==> config.mk <==
export PLATFORM = ihp-sg13g2
export DESIGN_NAME = pipe_ctrl
export DESIGN_NICKNAME = d
export VERILOG_FILES = /design/src/rtl/rv_ctrl_pkg.sv /design/src/rtl/rv_operand_decode.sv /design/src/rtl/pipe_ctrl.sv
export SDC_FILE = /design/constraint.sdc
export NUM_CORES = 1
export LEC_CHECK = 0
export BUFFER_PORTS_ARGS = -buffer_cell sg13g2_buf_1
export CAP_MARGIN = 20
export CORE_AREA = 18 18 155 158
export CTS_CLUSTER_DIAMETER = 40
export CTS_CLUSTER_SIZE = 5
export DETAILED_ROUTE_END_ITERATION = 8
export DIE_AREA = 0 0 173 176
export MAX_ROUTING_LAYER = Metal4
export PLACE_DENSITY = 0.72
export SLEW_MARGIN = 5
export SYNTH_ARGS = -nofsm -noshare
export SYNTH_HDL_FRONTEND = slang
export SYNTH_SLANG_ARGS = --single-unit
export TNS_END_PERCENT = 1
==> constraint.sdc <==
create_clock -name clk -period 2.1 [get_ports clk]
set_input_delay 0 -clock clk [delete_from_list [all_inputs] [get_ports clk]]
set_output_delay 0 -clock clk [all_outputs]
set_load 0.05 [all_outputs]
==> src/rtl/rv_ctrl_pkg.sv <==
// Shared constants and types for the RV32I pipeline controller.
//   - RV32I major opcodes the hazard logic cares about
//   - canonical NOP (addi x0, x0, 0) loaded into flushed stage registers
//   - controller state enum
//   - operand forwarding select encodings
package rv_ctrl_pkg;

    localparam logic [6:0] OPC_LUI    = 7'b0110111;
    localparam logic [6:0] OPC_AUIPC  = 7'b0010111;
    localparam logic [6:0] OPC_JAL    = 7'b1101111;
    localparam logic [6:0] OPC_BRANCH = 7'b1100011;
    localparam logic [6:0] OPC_LOAD   = 7'b0000011;
    localparam logic [6:0] OPC_STORE  = 7'b0100011;
    localparam logic [6:0] OPC_OP     = 7'b0110011;

    localparam logic [31:0] NOP_INSN = 32'h0000_0013;

    typedef enum logic [1:0] {
        ST_RUN      = 2'd0,
        ST_MEM_WAIT = 2'd1,
        ST_FAULT    = 2'd2
    } state_e;

    localparam logic [1:0] FWD_RF = 2'b00;
    localparam logic [1:0] FWD_EX = 2'b01;
    localparam logic [1:0] FWD_ME = 2'b10;

endpackage

==> src/rtl/rv_operand_decode.sv <==
// Combinational register-field decode of one RV32I instruction word.
// Ports:
//   ir_i        instruction word held in a stage register
//   rs1_o/rs2_o source register indices
//   rd_o        destination register index
//   uses_rs1_o  instruction reads rs1
//   uses_rs2_o  instruction reads rs2
//   writes_rd_o instruction writes a non-zero rd
//   is_load_o   LOAD opcode
//   is_mem_o    LOAD or STORE opcode
module rv_operand_decode
    import rv_ctrl_pkg::*;
(
    input  logic [31:0] ir_i,
    output logic [4:0]  rs1_o,
    output logic [4:0]  rs2_o,
    output logic [4:0]  rd_o,
    output logic        uses_rs1_o,
    output logic        uses_rs2_o,
    output logic        writes_rd_o,
    output logic        is_load_o,
    output logic        is_mem_o
);

    logic [6:0] opc;
    // funct3/funct7 never influence hazards; tie them off explicitly.
    logic       unused_funct;

    assign opc          = ir_i[6:0];
    assign unused_funct = ^{ir_i[31:25], ir_i[14:12]};

    assign rd_o  = ir_i[11:7];
    assign rs1_o = ir_i[19:15];
    assign rs2_o = ir_i[24:20];

    assign uses_rs1_o  = !((opc == OPC_LUI) || (opc == OPC_AUIPC) || (opc == OPC_JAL));
    assign uses_rs2_o  = (opc == OPC_OP) || (opc == OPC_STORE) || (opc == OPC_BRANCH);
    // x0 writes are architecturally discarded, so they never create a hazard.
    assign writes_rd_o = !((opc == OPC_STORE) || (opc == OPC_BRANCH)) && (ir_i[11:7] != 5'd0);
    assign is_load_o   = (opc == OPC_LOAD);
    assign is_mem_o    = (opc == OPC_LOAD) || (opc == OPC_STORE);

endmodule

==> src/rtl/pipe_ctrl.sv <==
// Five-stage RV32I pipeline controller: stage enables, flushes, load-use
// bubbles, operand forwarding, per-stage valid tracking, data-memory wait
// sequencing with timeout fault, and saturating stall/flush counters.
//
//   state       | meaning
//   ------------+-----------------------------------------------------------
//   ST_RUN      | normal flow; branch, load-use and mem-hold evaluated
//   ST_MEM_WAIT | memory stage waiting on mem_rdy; whole pipe frozen
//   ST_FAULT    | memory timed out; pipe frozen until rst
//
// Ports:
//   clk, rst                 clock, synchronous active-high reset
//   ir_dc, ir_ex, ir_me      IR held in decode / execute / memory registers
//   cp_ex                    branch or jump taken, resolved in execute
//   mem_rdy                  data memory completes its access this cycle
//   en_fe..en_wb             stage-register load enables
//   flush_dc, flush_ex       load NOP into decode / execute registers
//   fwd_a, fwd_b             rs1 / rs2 operand source select for execute
//   mem_en, wb_en            memory / writeback side effects permitted
//   fault                    sticky memory timeout
//   stall_cnt, flush_cnt     saturating performance counters
module pipe_ctrl
    import rv_ctrl_pkg::*;
#(
    parameter int CNT_W    = 32,
    parameter int MAX_WAIT = 16
)
(
    input  logic             clk,
    input  logic             rst,
    input  logic [31:0]      ir_dc,
    input  logic [31:0]      ir_ex,
    input  logic [31:0]      ir_me,
    input  logic             cp_ex,
    input  logic             mem_rdy,
    output logic             en_fe,
    output logic             en_dc,
    output logic             en_ex,
    output logic             en_me,
    output logic             en_wb,
    output logic             flush_dc,
    output logic             flush_ex,
    output logic [1:0]       fwd_a,
    output logic [1:0]       fwd_b,
    output logic             mem_en,
    output logic             wb_en,
    output logic             fault,
    output logic [CNT_W-1:0] stall_cnt,
    output logic [CNT_W-1:0] flush_cnt
);

    localparam int WAIT_W = $clog2(MAX_WAIT + 1);

    logic [4:0] rs1_dc, rs2_dc, rd_dc, rs1_ex, rs2_ex, rd_ex, rs1_me, rs2_me, rd_me;
    logic       use1_dc, use2_dc, wr_dc, ld_dc, mem_dc;
    logic       use1_ex, use2_ex, wr_ex, ld_ex, mem_ex;
    logic       use1_me, use2_me, wr_me, ld_me, mem_me;
    logic       unused_dec;

    rv_operand_decode u_dec_dc (
        .ir_i(ir_dc), .rs1_o(rs1_dc), .rs2_o(rs2_dc), .rd_o(rd_dc),
        .uses_rs1_o(use1_dc), .uses_rs2_o(use2_dc), .writes_rd_o(wr_dc),
        .is_load_o(ld_dc), .is_mem_o(mem_dc)
    );
    rv_operand_decode u_dec_ex (
        .ir_i(ir_ex), .rs1_o(rs1_ex), .rs2_o(rs2_ex), .rd_o(rd_ex),
        .uses_rs1_o(use1_ex), .uses_rs2_o(use2_ex), .writes_rd_o(wr_ex),
        .is_load_o(ld_ex), .is_mem_o(mem_ex)
    );
    rv_operand_decode u_dec_me (
        .ir_i(ir_me), .rs1_o(rs1_me), .rs2_o(rs2_me), .rd_o(rd_me),
        .uses_rs1_o(use1_me), .uses_rs2_o(use2_me), .writes_rd_o(wr_me),
        .is_load_o(ld_me), .is_mem_o(mem_me)
    );

    // Each stage only needs part of the decode.
    assign unused_dec = ^{rd_dc, wr_dc, ld_dc, mem_dc, rs1_ex, rs2_ex, use1_ex, use2_ex,
                          mem_ex, rs1_me, rs2_me, use1_me, use2_me, ld_me};

    state_e            state_q;
    logic              valid_dc_q, valid_ex_q, valid_me_q, valid_wb_q;
    logic [WAIT_W-1:0] wait_q;
    logic [CNT_W-1:0]  stall_q, stall_d, flush_q, flush_d;

    logic mem_hold, branch, ld_use;

    assign mem_hold = valid_me_q & mem_me & ~mem_rdy;
    assign branch   = cp_ex & valid_ex_q;
    assign ld_use   = valid_ex_q & ld_ex & wr_ex &
                      ((use1_dc & (rd_ex == rs1_dc)) | (use2_dc & (rd_ex == rs2_dc)));

    // RUN and MEM_WAIT share the same priority chain: inside MEM_WAIT the
    // hold term is true exactly while mem_rdy is low, and on the release
    // cycle branch and load-use are evaluated as in RUN.
    always_comb begin
        en_fe    = 1'b0;
        en_dc    = 1'b0;
        en_ex    = 1'b0;
        en_me    = 1'b0;
        en_wb    = 1'b0;
        flush_dc = 1'b0;
        flush_ex = 1'b0;
        if (!rst && (state_q == ST_RUN || state_q == ST_MEM_WAIT)) begin
            if (mem_hold) begin
                en_fe = 1'b0;
            end else if (branch) begin
                {en_fe, en_dc, en_ex, en_me, en_wb} = 5'b11111;
                flush_dc = 1'b1;
                flush_ex = 1'b1;
            end else if (ld_use) begin
                // Hold fetch/decode, let execute take a NOP bubble.
                {en_ex, en_me, en_wb} = 3'b111;
                flush_ex = 1'b1;
            end else begin
                {en_fe, en_dc, en_ex, en_me, en_wb} = 5'b11111;
            end
        end
    end

    // Loads are never forwarded from execute; load-use stalls cover them.
    always_comb begin
        fwd_a = FWD_RF;
        fwd_b = FWD_RF;
        if (!rst) begin
            if (valid_ex_q && wr_ex && !ld_ex && (rd_ex == rs1_dc))  fwd_a = FWD_EX;
            else if (valid_me_q && wr_me && (rd_me == rs1_dc))       fwd_a = FWD_ME;
            if (valid_ex_q && wr_ex && !ld_ex && (rd_ex == rs2_dc))  fwd_b = FWD_EX;
            else if (valid_me_q && wr_me && (rd_me == rs2_dc))       fwd_b = FWD_ME;
        end
    end

    assign mem_en    = valid_me_q & ~rst;
    assign wb_en     = valid_wb_q & ~rst;
    assign fault     = (state_q == ST_FAULT) & ~rst;
    assign stall_cnt = stall_q;
    assign flush_cnt = flush_q;

    assign stall_d = (&stall_q) ? stall_q : stall_q + CNT_W'(1);
    assign flush_d = (&flush_q) ? flush_q : flush_q + CNT_W'(1);

    always_ff @(posedge clk) begin
        if (rst) begin
            state_q    <= ST_RUN;
            valid_dc_q <= 1'b0;
            valid_ex_q <= 1'b0;
            valid_me_q <= 1'b0;
            valid_wb_q <= 1'b0;
            wait_q     <= '0;
            stall_q    <= '0;
            flush_q    <= '0;
        end else begin
            // wait_q counts low-mem_rdy cycles already spent, so the fault
            // fires at the end of the MAX_WAIT-th consecutive wait cycle.
            case (state_q)
                ST_RUN: begin
                    if (mem_hold) begin
                        state_q <= (MAX_WAIT <= 1) ? ST_FAULT : ST_MEM_WAIT;
                        wait_q  <= WAIT_W'(1);
                    end
                end
                ST_MEM_WAIT: begin
                    if (mem_rdy) begin
                        state_q <= ST_RUN;
                        wait_q  <= '0;
                    end else if (wait_q == WAIT_W'(MAX_WAIT - 1)) begin
                        state_q <= ST_FAULT;
                    end else begin
                        wait_q <= wait_q + WAIT_W'(1);
                    end
                end
                ST_FAULT: state_q <= ST_FAULT;
                default:  state_q <= ST_RUN;
            endcase

            // The fetch stage always supplies a real instruction after reset.
            if (flush_dc)   valid_dc_q <= 1'b0;
            else if (en_dc) valid_dc_q <= 1'b1;
            if (flush_ex)   valid_ex_q <= 1'b0;
            else if (en_ex) valid_ex_q <= en_dc & valid_dc_q;
            if (en_me)      valid_me_q <= valid_ex_q;
            if (en_wb)      valid_wb_q <= valid_me_q;

            if (!en_fe && state_q != ST_FAULT) stall_q <= stall_d;
            if (flush_dc)                      flush_q <= flush_d;
        end
    end

endmodule

==> results.md, run 1 <==
* Kind of critical path: reg2reg
* Root Buffer: buf_4
* Final Hold Fails at 0
* Final hold slack at around 0.085 ns
* Reg power frac at 63.5%
* Final net count at 840
* TritonCTS buffer count at 17
* Core area at ~19000 um2
* R2r startpoint: stall_cnt[0]$_SDFFE_PP0P_
* Setup violators final at 0
* CP startpoint: stall_cnt[0]$_SDFFE_PP0P_
* Leakage power at about 570 nW
* Fin util at between 50% and 60%
* Crit path max-delay cell type: nand3_1
* Sw Share at roughly 16%
* Clock Latency Late Sink at between 0.3 and 0.4 ns
* Tapcells at 0
* HP Start: ir_me[3]
* Largest net degree at the start of global routing at 17
* TritonCTS clock tree: built
* Comb pwr share at ~5.2%
* Global placer's final weighted congestion at 0.757
* Critical Path Fanout Max at 8
* Vias/cell at 5.61
* Die width at between 150 and 200 um
* Netlist cell types at 37
* Wire per inst at around 23 um
* CTS resizes at 0
* Final ANT Viol Nets at 0
* Failing checks: fanout limit
* Crit-path leading delay family: simple AND/OR/NAND/NOR gates
* Synth warn at 1
* First-pass GRT wire length at approximately 27000 um
* Area Overhead vs Synth at 21.8%
* WL final at 16800 um
* Pwr dens at roughly 300 nW/um2
* Crit share post-route at between 80% and 90%
* Switching Power at just under 0.5 mW
* CP Buf/Inv Count at 0
* Post-synthesis sequential area ratio at about 45%
* Clock Skew at 0.00488 ns
* Slew HR at approximately 87%
* Post-DP HPWL at 13600 um
* Largest stage delay, worst path at just over 0.3 ns
* Placed cells at a little over 700
* Outcome: finished with violations
* Reg clk slew, reported paths at approximately 0.03 ns
* Tightest Pin Transition at approximately 0.33 ns
* Critical Path AT at around 1.9 ns
* Die height at about 180 um
* Synth Cell Area at about 8300 um2
* RSZ-0062 raised after global routing: false
* Metal2 usage at 19.6%
* CTS sink count at between 70 and 80
* Clk buf depth at 2
* Initial Utilization at 44.5%
* Iter 0 DRT Violations at between 200 and 250
* Fraction of layout cells with a size suffix above 1 at roughly 4.0%
* Vias in the first global route at around 4200
* Max Cap Viol at 0
* Num rows at 36
* Post-layout min period at approximately 1.7 ns
* Setup tns final at 0 ns
* Achievable Freq at a little under 600 MHz
* Max VDD drop at between 2 and 3 mV
* # IOs at 178
* DRC viols at 0
* Syn_area_per_cell at approximately 16 um2
* Max-fanout violation count at 1
* Initial antenna violation count at 0
* Most Crowded Layer GR: Metal2
* Setup crit start kind: flop
* Multi-input combinational cell area at about 4200 um2
* Congestion Overflow GR at 0
* Type of the worst min-delay path: in2reg
* GRT Total Usage at 10.6%
* Internal at roughly 2.6 mW
* GR Util Metal3 at 11.8%
* Vias post-DR at 4170
* Commonest cells after routing, fill and taps aside: buf_1, dfrbpq_1, tiehi
* Die Area at between 30000 and 40000 um2
* # fillers at approximately 1100
* Post-Layout Cell Count at between 700 and 800
* Pre-antenna DRT Iters at 4
* Port bufs at about 120
* Most common cell after layout, fill and taps aside: buf_1
* Clock Power Share at between 30 and 40%
* Synth Instances at between 500 and 600
* H-tree levels at 4
* #FFs+latches synth at 75
* Register area at 3670 um2
* Metal4 global-route usage at 0%
* Cell Chain, Critical Path: and4_1 -> and2_1 -> nand3_1 -> nor2_2 -> nand4_1 -> or3_1 -> a21oi_1
* Slew Limit Fails at 0
* Antenna Cells at 0
* Crit end category: flop
* Worst Path Required at about 2.3 ns
==> per-stage QoR <==
| stage | worst slack [ns] | cell area (um2) | power, mW |
|---|---|---|---|
| after global routing | 0.247 | 10100 | 3.17 |
| after global placement | 0.451 | 9580 | 2.11 |
| after detailed placement | 0.396 | 9580 | 2.12 |
| final | 0.387 | 10100 | 3.06 |
| after CTS | 0.379 | 10100 | 3.09 |
| after floorplan | 0.454 | 8790 | 2.07 |
==> cells by family after synthesis <==
logic type | synth area share [%]
simple gates | 31.6
flops | 44.5
compound gates | 6.88
xor+xnor | 8.97
buf+inv | 4.66
mux | 3.30
other cells | 0.0879
==> worst reg2reg max path, stage delays in order, from the launching register on <==
cell and delay [ns]:
dfrbpq_1 0.25, and4_1 0.19, and2_1 0.18, nand3_1 0.31
nor2_2 0.25, nand4_1 0.18, or3_1 0.16, a21oi_1 0.08
==> Yosys cell counts, drive strengths merged <==
| cell | number | area [um2] |
|---|---|---|
| nand3b | 2 | 25.4 |
| or4 | 4 | 58.1 |
| nand3 | 32 | 290 |
| xnor2 | 16 | 232 |
| and3 | 8 | 102 |
| nand4 | 25 | 272 |
| mux2 | 15 | 272 |
| a21o | 3 | 38.1 |
| or3 | 11 | 140 |
| a21oi | 30 | 278 |
| nand2b | 7 | 63.5 |
| inv | 18 | 98.0 |
| buf | 30 | 287 |
| nor4 | 10 | 142 |
| and2 | 21 | 191 |
| nor3 | 22 | 214 |
| nor2 | 65 | 479 |
| o21ai | 19 | 172 |
| or2 | 3 | 27.2 |
| xor2 | 35 | 508 |
| a22oi | 2 | 21.7 |
| dfrbpq | 75 | 3670 |
| tiehi | 1 | 7.26 |
| nand2 | 38 | 279 |
| nor2b | 21 | 194 |
| a221oi | 4 | 58.1 |
| and4 | 9 | 132 |
==> worst paths after layout <==
path,endpoint,slack [ns],cells after the start
max,stall_cnt[21]$_SDFFE_PP0P_,0.39,7
min,wait_q[4]$_SDFFE_PP0P_,0.08,5
max reg2reg,stall_cnt[21]$_SDFFE_PP0P_,0.39,7
min reg2reg,wait_q[4]$_SDFFE_PP0P_,0.30,2
==> repair_timing <==
item                                    in CTS  in global routing
hold endpoints to repair                     5                  0
setup buffers                                0                  0
hold buffers                                 3                  0
endpoints found under the setup margin       0                  0
==> power groups by stage <==
| stage | Clock [mW] | Combinational, mW | Sequential [mW] |
|---|---|---|---|
| floorplan | 0 | 0.0986 | 1.97 |
| global placement | 0 | 0.149 | 1.97 |
| detailed placement | 0 | 0.154 | 1.97 |
| CTS | 0.990 | 0.157 | 1.95 |
| global route | 1.05 | 0.178 | 1.94 |
| finish | 0.958 | 0.160 | 1.95 |
==> state kept, by name, summed over array words and instances, names as in the netlist <==
signal,flops
state_q,2
valid_dc_q,1
valid_ex_q,1
flush_cnt,32
valid_wb_q,1
valid_me_q,1
wait_q,5
stall_cnt,32
==> per-layer routing <==
metal   share of wire, %  routed length [um]
Metal5                 0                   0
Metal4               2.1                 351
Metal3                44                7460
Metal2                54                9020
==> area by class of cell <==
class | count | area share [%]
sequential | 75 | 36.6
clock inverter | 5 | 0.271
clock buffer | 17 | 3.90
multi-input combinational | 402 | 41.7
inverter | 18 | 0.975
tie | 75 | 5.42
timing repair buffer | 151 | 11.2
Power figures use the tool's default switching activity.
==> run 2, diff against run 1 <==
Settings changed: ABC_AREA set to 1, CORE_AREA 18 18 155 158 to 18 18 151 154, DIE_AREA 0 0 173 176 to 0 0 169 172, PLACE_DENSITY 0.72 to 0.76.
Clock period 2.1 ns to 1.44 ns, I/O delays scaled along.
==> run 2 against run 1 <==
Net effect: the run ends with fanout limit, setup timing unresolved; worst setup slack worse by 0.76 ns; final cell count up 23%; die area down 4.5%; design area up 10%; first-iteration DRC count up 11%; area after synthesis down 5.2%; sequential power up 47%; synthesized cell count up 6.1%; highest routed layer unchanged.
==> results.md, run 2 <==
* Outcome: finished with violations
* Failing checks: fanout limit, setup timing
* Sw Share at 17.3% (+1.3 points)
* Crit end category: flop
* Global placer's final weighted congestion at 0.628 (-17%)
* Netlist cell types at 27 (-27%)
* Vias in the first global route at 4706 (+11%)
* Setup tns final at -13.60 ns (-13.60 ns)
* Switching Power at 0.817 mW (+67%)
* Clock Skew at 0.00893 ns (+0.00405 ns)
* Synth top cells by count: nor2_1, nand2_1, dfrbpq_1, inv_1, nor3_1
* # fillers at 955 (-10%)
* Setup violators final at 63 (+63)
* Comb pwr share at 7.1% (+1.9 points)
* Post-Layout Inst Area at 11100 um2 (+10%)
* Crit path depth at 13 (+6)
* R2r startpoint: stall_cnt[1]$_SDFFE_PP0P_
* Vias/cell at 5.09 (-9.3%)
* Area Overhead vs Synth at 41.2%
* Leakage power at 450 nW (-21%)
* Post-DP HPWL at 14800 um (+8.8%)
* Port bufs at 122 (unchanged)
* Reg clk slew, reported paths at 0.03 ns (about the same)
* Fraction of layout cells with a size suffix above 1 at 12.2% (+8.2 points)
* CTS sink count at 75 (unchanged)
* Worst setup margin at -0.377 ns (-0.764 ns)
* Internal at 3.90 mW (+51%)
* Synth Instances at 558 (+6.1%)
* Kind of critical path: reg2reg
* Area leader, netlist: dfrbpq_1
* Die Area at 29100 um2 (-4.5%)
* Post-layout min period at 1.82 ns (+0.104 ns)
* Initial antenna violation count at 0 (unchanged)
* Synth Cell Area at 7830 um2 (-5.2%)
* Placed cells at 880 (+23%)
* Iter 0 DRT Violations at 223 (+11%)
* Tapcells at 0 (unchanged)
* Wire per inst at 20.1 um (-11%)
* Clock Latency Late Sink at 0.33 ns (about the same)
* Slew HR at 89.5% (+2.5 points)
* Tightest Pin Transition at 0.264 ns (-0.0628 ns)
* Type of the worst min-delay path: in2reg
* Reg-to-reg slack, setup at -0.38 ns (-0.76 ns)
* R2r worst-path depth at 13 (+6)
* Vias post-DR at 4665 (+12%)
* Pre-CTS setup slack at -0.383 ns (-0.780 ns)
* Max Cap Viol at 0 (unchanged)
* #FFs+latches synth at 75 (unchanged)
* Worst setup path end: stall_cnt[11]$_SDFFE_PP0P_
* Critical Path Fanout Max at 8 (unchanged)
* Largest stage delay, worst path at 0.19 ns (-0.12 ns)
* RSZ-0062 raised after global routing: true
* H-tree levels at 4 (unchanged)
* First-pass GRT wire length at 29200 um (+7.9%)
* Final ANT Viol Nets at 0 (unchanged)
* Achievable Freq at 550 MHz (-5.7%)
* Most common cell after layout, fill and taps aside: buf_1
* FF-to-FF End: stall_cnt[11]$_SDFFE_PP0P_
* Commonest cells after routing, fill and taps aside: buf_1, nand2_1, tiehi
* Clock Power Share at 32.2% (+0.9 points)
* Slew Limit Fails at 0 (unchanged)
* Cell Chain, Critical Path: nand2_2 -> nor3_2 -> nand4_1 -> nor3_2 -> nand4_1 -> nor3_2 -> nand3_1 -> nor3_2 -> nand3_1 -> nand2_2 -> buf_4 -> o21ai_1 -> nor2_1
* TritonCTS buffer count at 17 (unchanged)
* Synth warn at 1 (unchanged)
* Max-fanout violation count at 1 (unchanged)
* Yosys top cell area share at 46.9% (+2.4 points)
* Post-Layout Cell Count at 916 (+23%)
* Power Total at 4.72 mW (+54%)
* Worst Path Required at 1.64 ns (-0.67 ns)
* TritonCTS clock tree: built
* Reg power frac at 60.7% (-2.8 points)
* Congestion Overflow GR at 0 (unchanged)
* Antenna Cells at 0 (unchanged)
* Crit share post-route at 126% (+45 points)
* Final net count at 1003 (+19%)
* Initial Utilization at 44.7% (+0.17 points)
* Pre-antenna DRT Iters at 4 (unchanged)
* Top_reg_cell synth: dfrbpq_1
* Post-synthesis sequential area ratio at 46.9% (+2.4 points)
* Crit path max-delay cell type: dfrbpq_2
* Num rows at 35 (-2.8%)
* Die height at 172 um (-2.3%)
* Largest net degree at the start of global routing at 17 (unchanged)
* Core area at 17500 um2 (-5.5%)
* Max VDD drop at 3.74 mV (+38%)
* Setup crit start kind: flop
* Top-count cell post-synth: nor2_1
* Most used cell, CP: nor3_2
* Synth top area cells: dfrbpq_1, nor2_1, nand2_1
* Critical Path AT at 2.02 ns (+0.10 ns)
* Clk buf depth at 2 (unchanged)
* Pwr dens at 426 nW/um2 (+40%)
* CP startpoint: stall_cnt[1]$_SDFFE_PP0P_
* Final Hold Fails at 0 (unchanged)
* DRC viols at 0 (unchanged)
* Root Buffer: buf_4
* # IOs at 178 (unchanged)
* Syn_area_per_cell at 14.0 um2 (-11%)
* WL final at 18400 um (+9.4%)
* CP Buf/Inv Count at 1 (+1)
* Die width at 169 um (-2.3%)
* GRT Total Usage at 12.1% (+1.5 points)
* Placed cell areas at 10200 um2 (+6.5%)
* Crit-path leading delay family: simple AND/OR/NAND/NOR gates
## run 2: cell count changes after synthesis, moves of 12 or more
cell     before  now
nand2_1      37   84
nand4_1      25   13
nand3_1      32   20
a21oi_1      29   42
nor2_1       63   86
nor3_1       20   43
mux2_1       15    0
xor2_1       35    6
inv_1        18   57
and2_1       21    5
## run 2: worst min path at each step
stage,start,to,cells after the start
4_1_cts,rst,valid_wb_q$_SDFFE_PP0P_,5
3_5_place_dp,wait_q[4]$_SDFFE_PP0P_,wait_q[4]$_SDFFE_PP0P_,2
3_3_place_gp,wait_q[4]$_SDFFE_PP0P_,wait_q[4]$_SDFFE_PP0P_,2
5_1_grt,rst,valid_wb_q$_SDFFE_PP0P_,5
2_1_floorplan,cp_ex,flush_dc,1
6_report,rst,valid_wb_q$_SDFFE_PP0P_,5
## run 2: logic make-up after synthesis
logic type	Yosys count	share of synthesized area, %
simple gates	315	33.8
buf+inv	76	6.67
flops	75	46.9
compound gates	64	7.53
xor+xnor	27	5.01
other cells	1	0.0927
## run 2: per-layer routing
| layer | part of all wire, % | routed length [um] | up-vias | global-route usage (%) |
|---|---|---|---|---|
| Metal1 | - | - | 2505 | - |
| Metal2 | 59 | 10800 | 2050 | 23.8 |
| Metal3 | 38 | 6980 | 110 | 12.2 |
| Metal4 | 3.2 | 586 | 0 | 0.354 |
| Metal5 | 0 | 0 | - | - |
## run 2: timing repair
action | CTS | global route
hold buffers | 4 | 0
cloned | 0 | 0
setup buffers | 0 | 0
pin swaps | 5 | 7
resized for setup | 26 | 44
endpoints found under the hold margin | 5 | 0
endpoints found under the setup margin | 65 | 70
## run 2: worst register-to-register path: stages (launching register included)
cell and delay, ns:
dfrbpq_2 0.19, nand2_2 0.06, nor3_2 0.09, nand4_1 0.15, nor3_2 0.11, nand4_1 0.15
nor3_2 0.12, nand3_1 0.15, nor3_2 0.11, nand3_1 0.13, nand2_2 0.14, buf_4 0.15
o21ai_1 0.07, nor2_1 0.08
## run 2: metrics by stage
step / util, % / hold slack (ns)
after global placement: 58.3 / 0.267
after detailed placement: 58.3 / 0.265
after CTS: 62.0 / 0.0365
after global routing: 63.1 / 0.0631
final: 63.1 / 0.0498
after floorplan: - / 0.138
## run 2: layout make-up
type,instances,area [um2],share of cell area [%]
inverters,58,341,3.08
multi-input cells,406,3850,34.8
repair buffers,270,2140,19.4
tie cells,75,544,4.92
clock inverters,5,27.2,0.246
clock buffers,27,464,4.20
flip-flops and latches,75,3680,33.3
## run 2: power groups by stage
| stage | Sequential (mW) | Clock [mW] | Combinational, mW |
|---|---|---|---|
| 3_5_place_dp | 2.89 | 0 | 0.312 |
| 4_1_cts | 2.86 | 1.56 | 0.323 |
| 6_report | 2.86 | 1.52 | 0.334 |
| 3_3_place_gp | 2.89 | 0 | 0.303 |
| 2_1_floorplan | 2.91 | 0 | 0.176 |
| 5_1_grt | 2.86 | 1.65 | 0.368 |
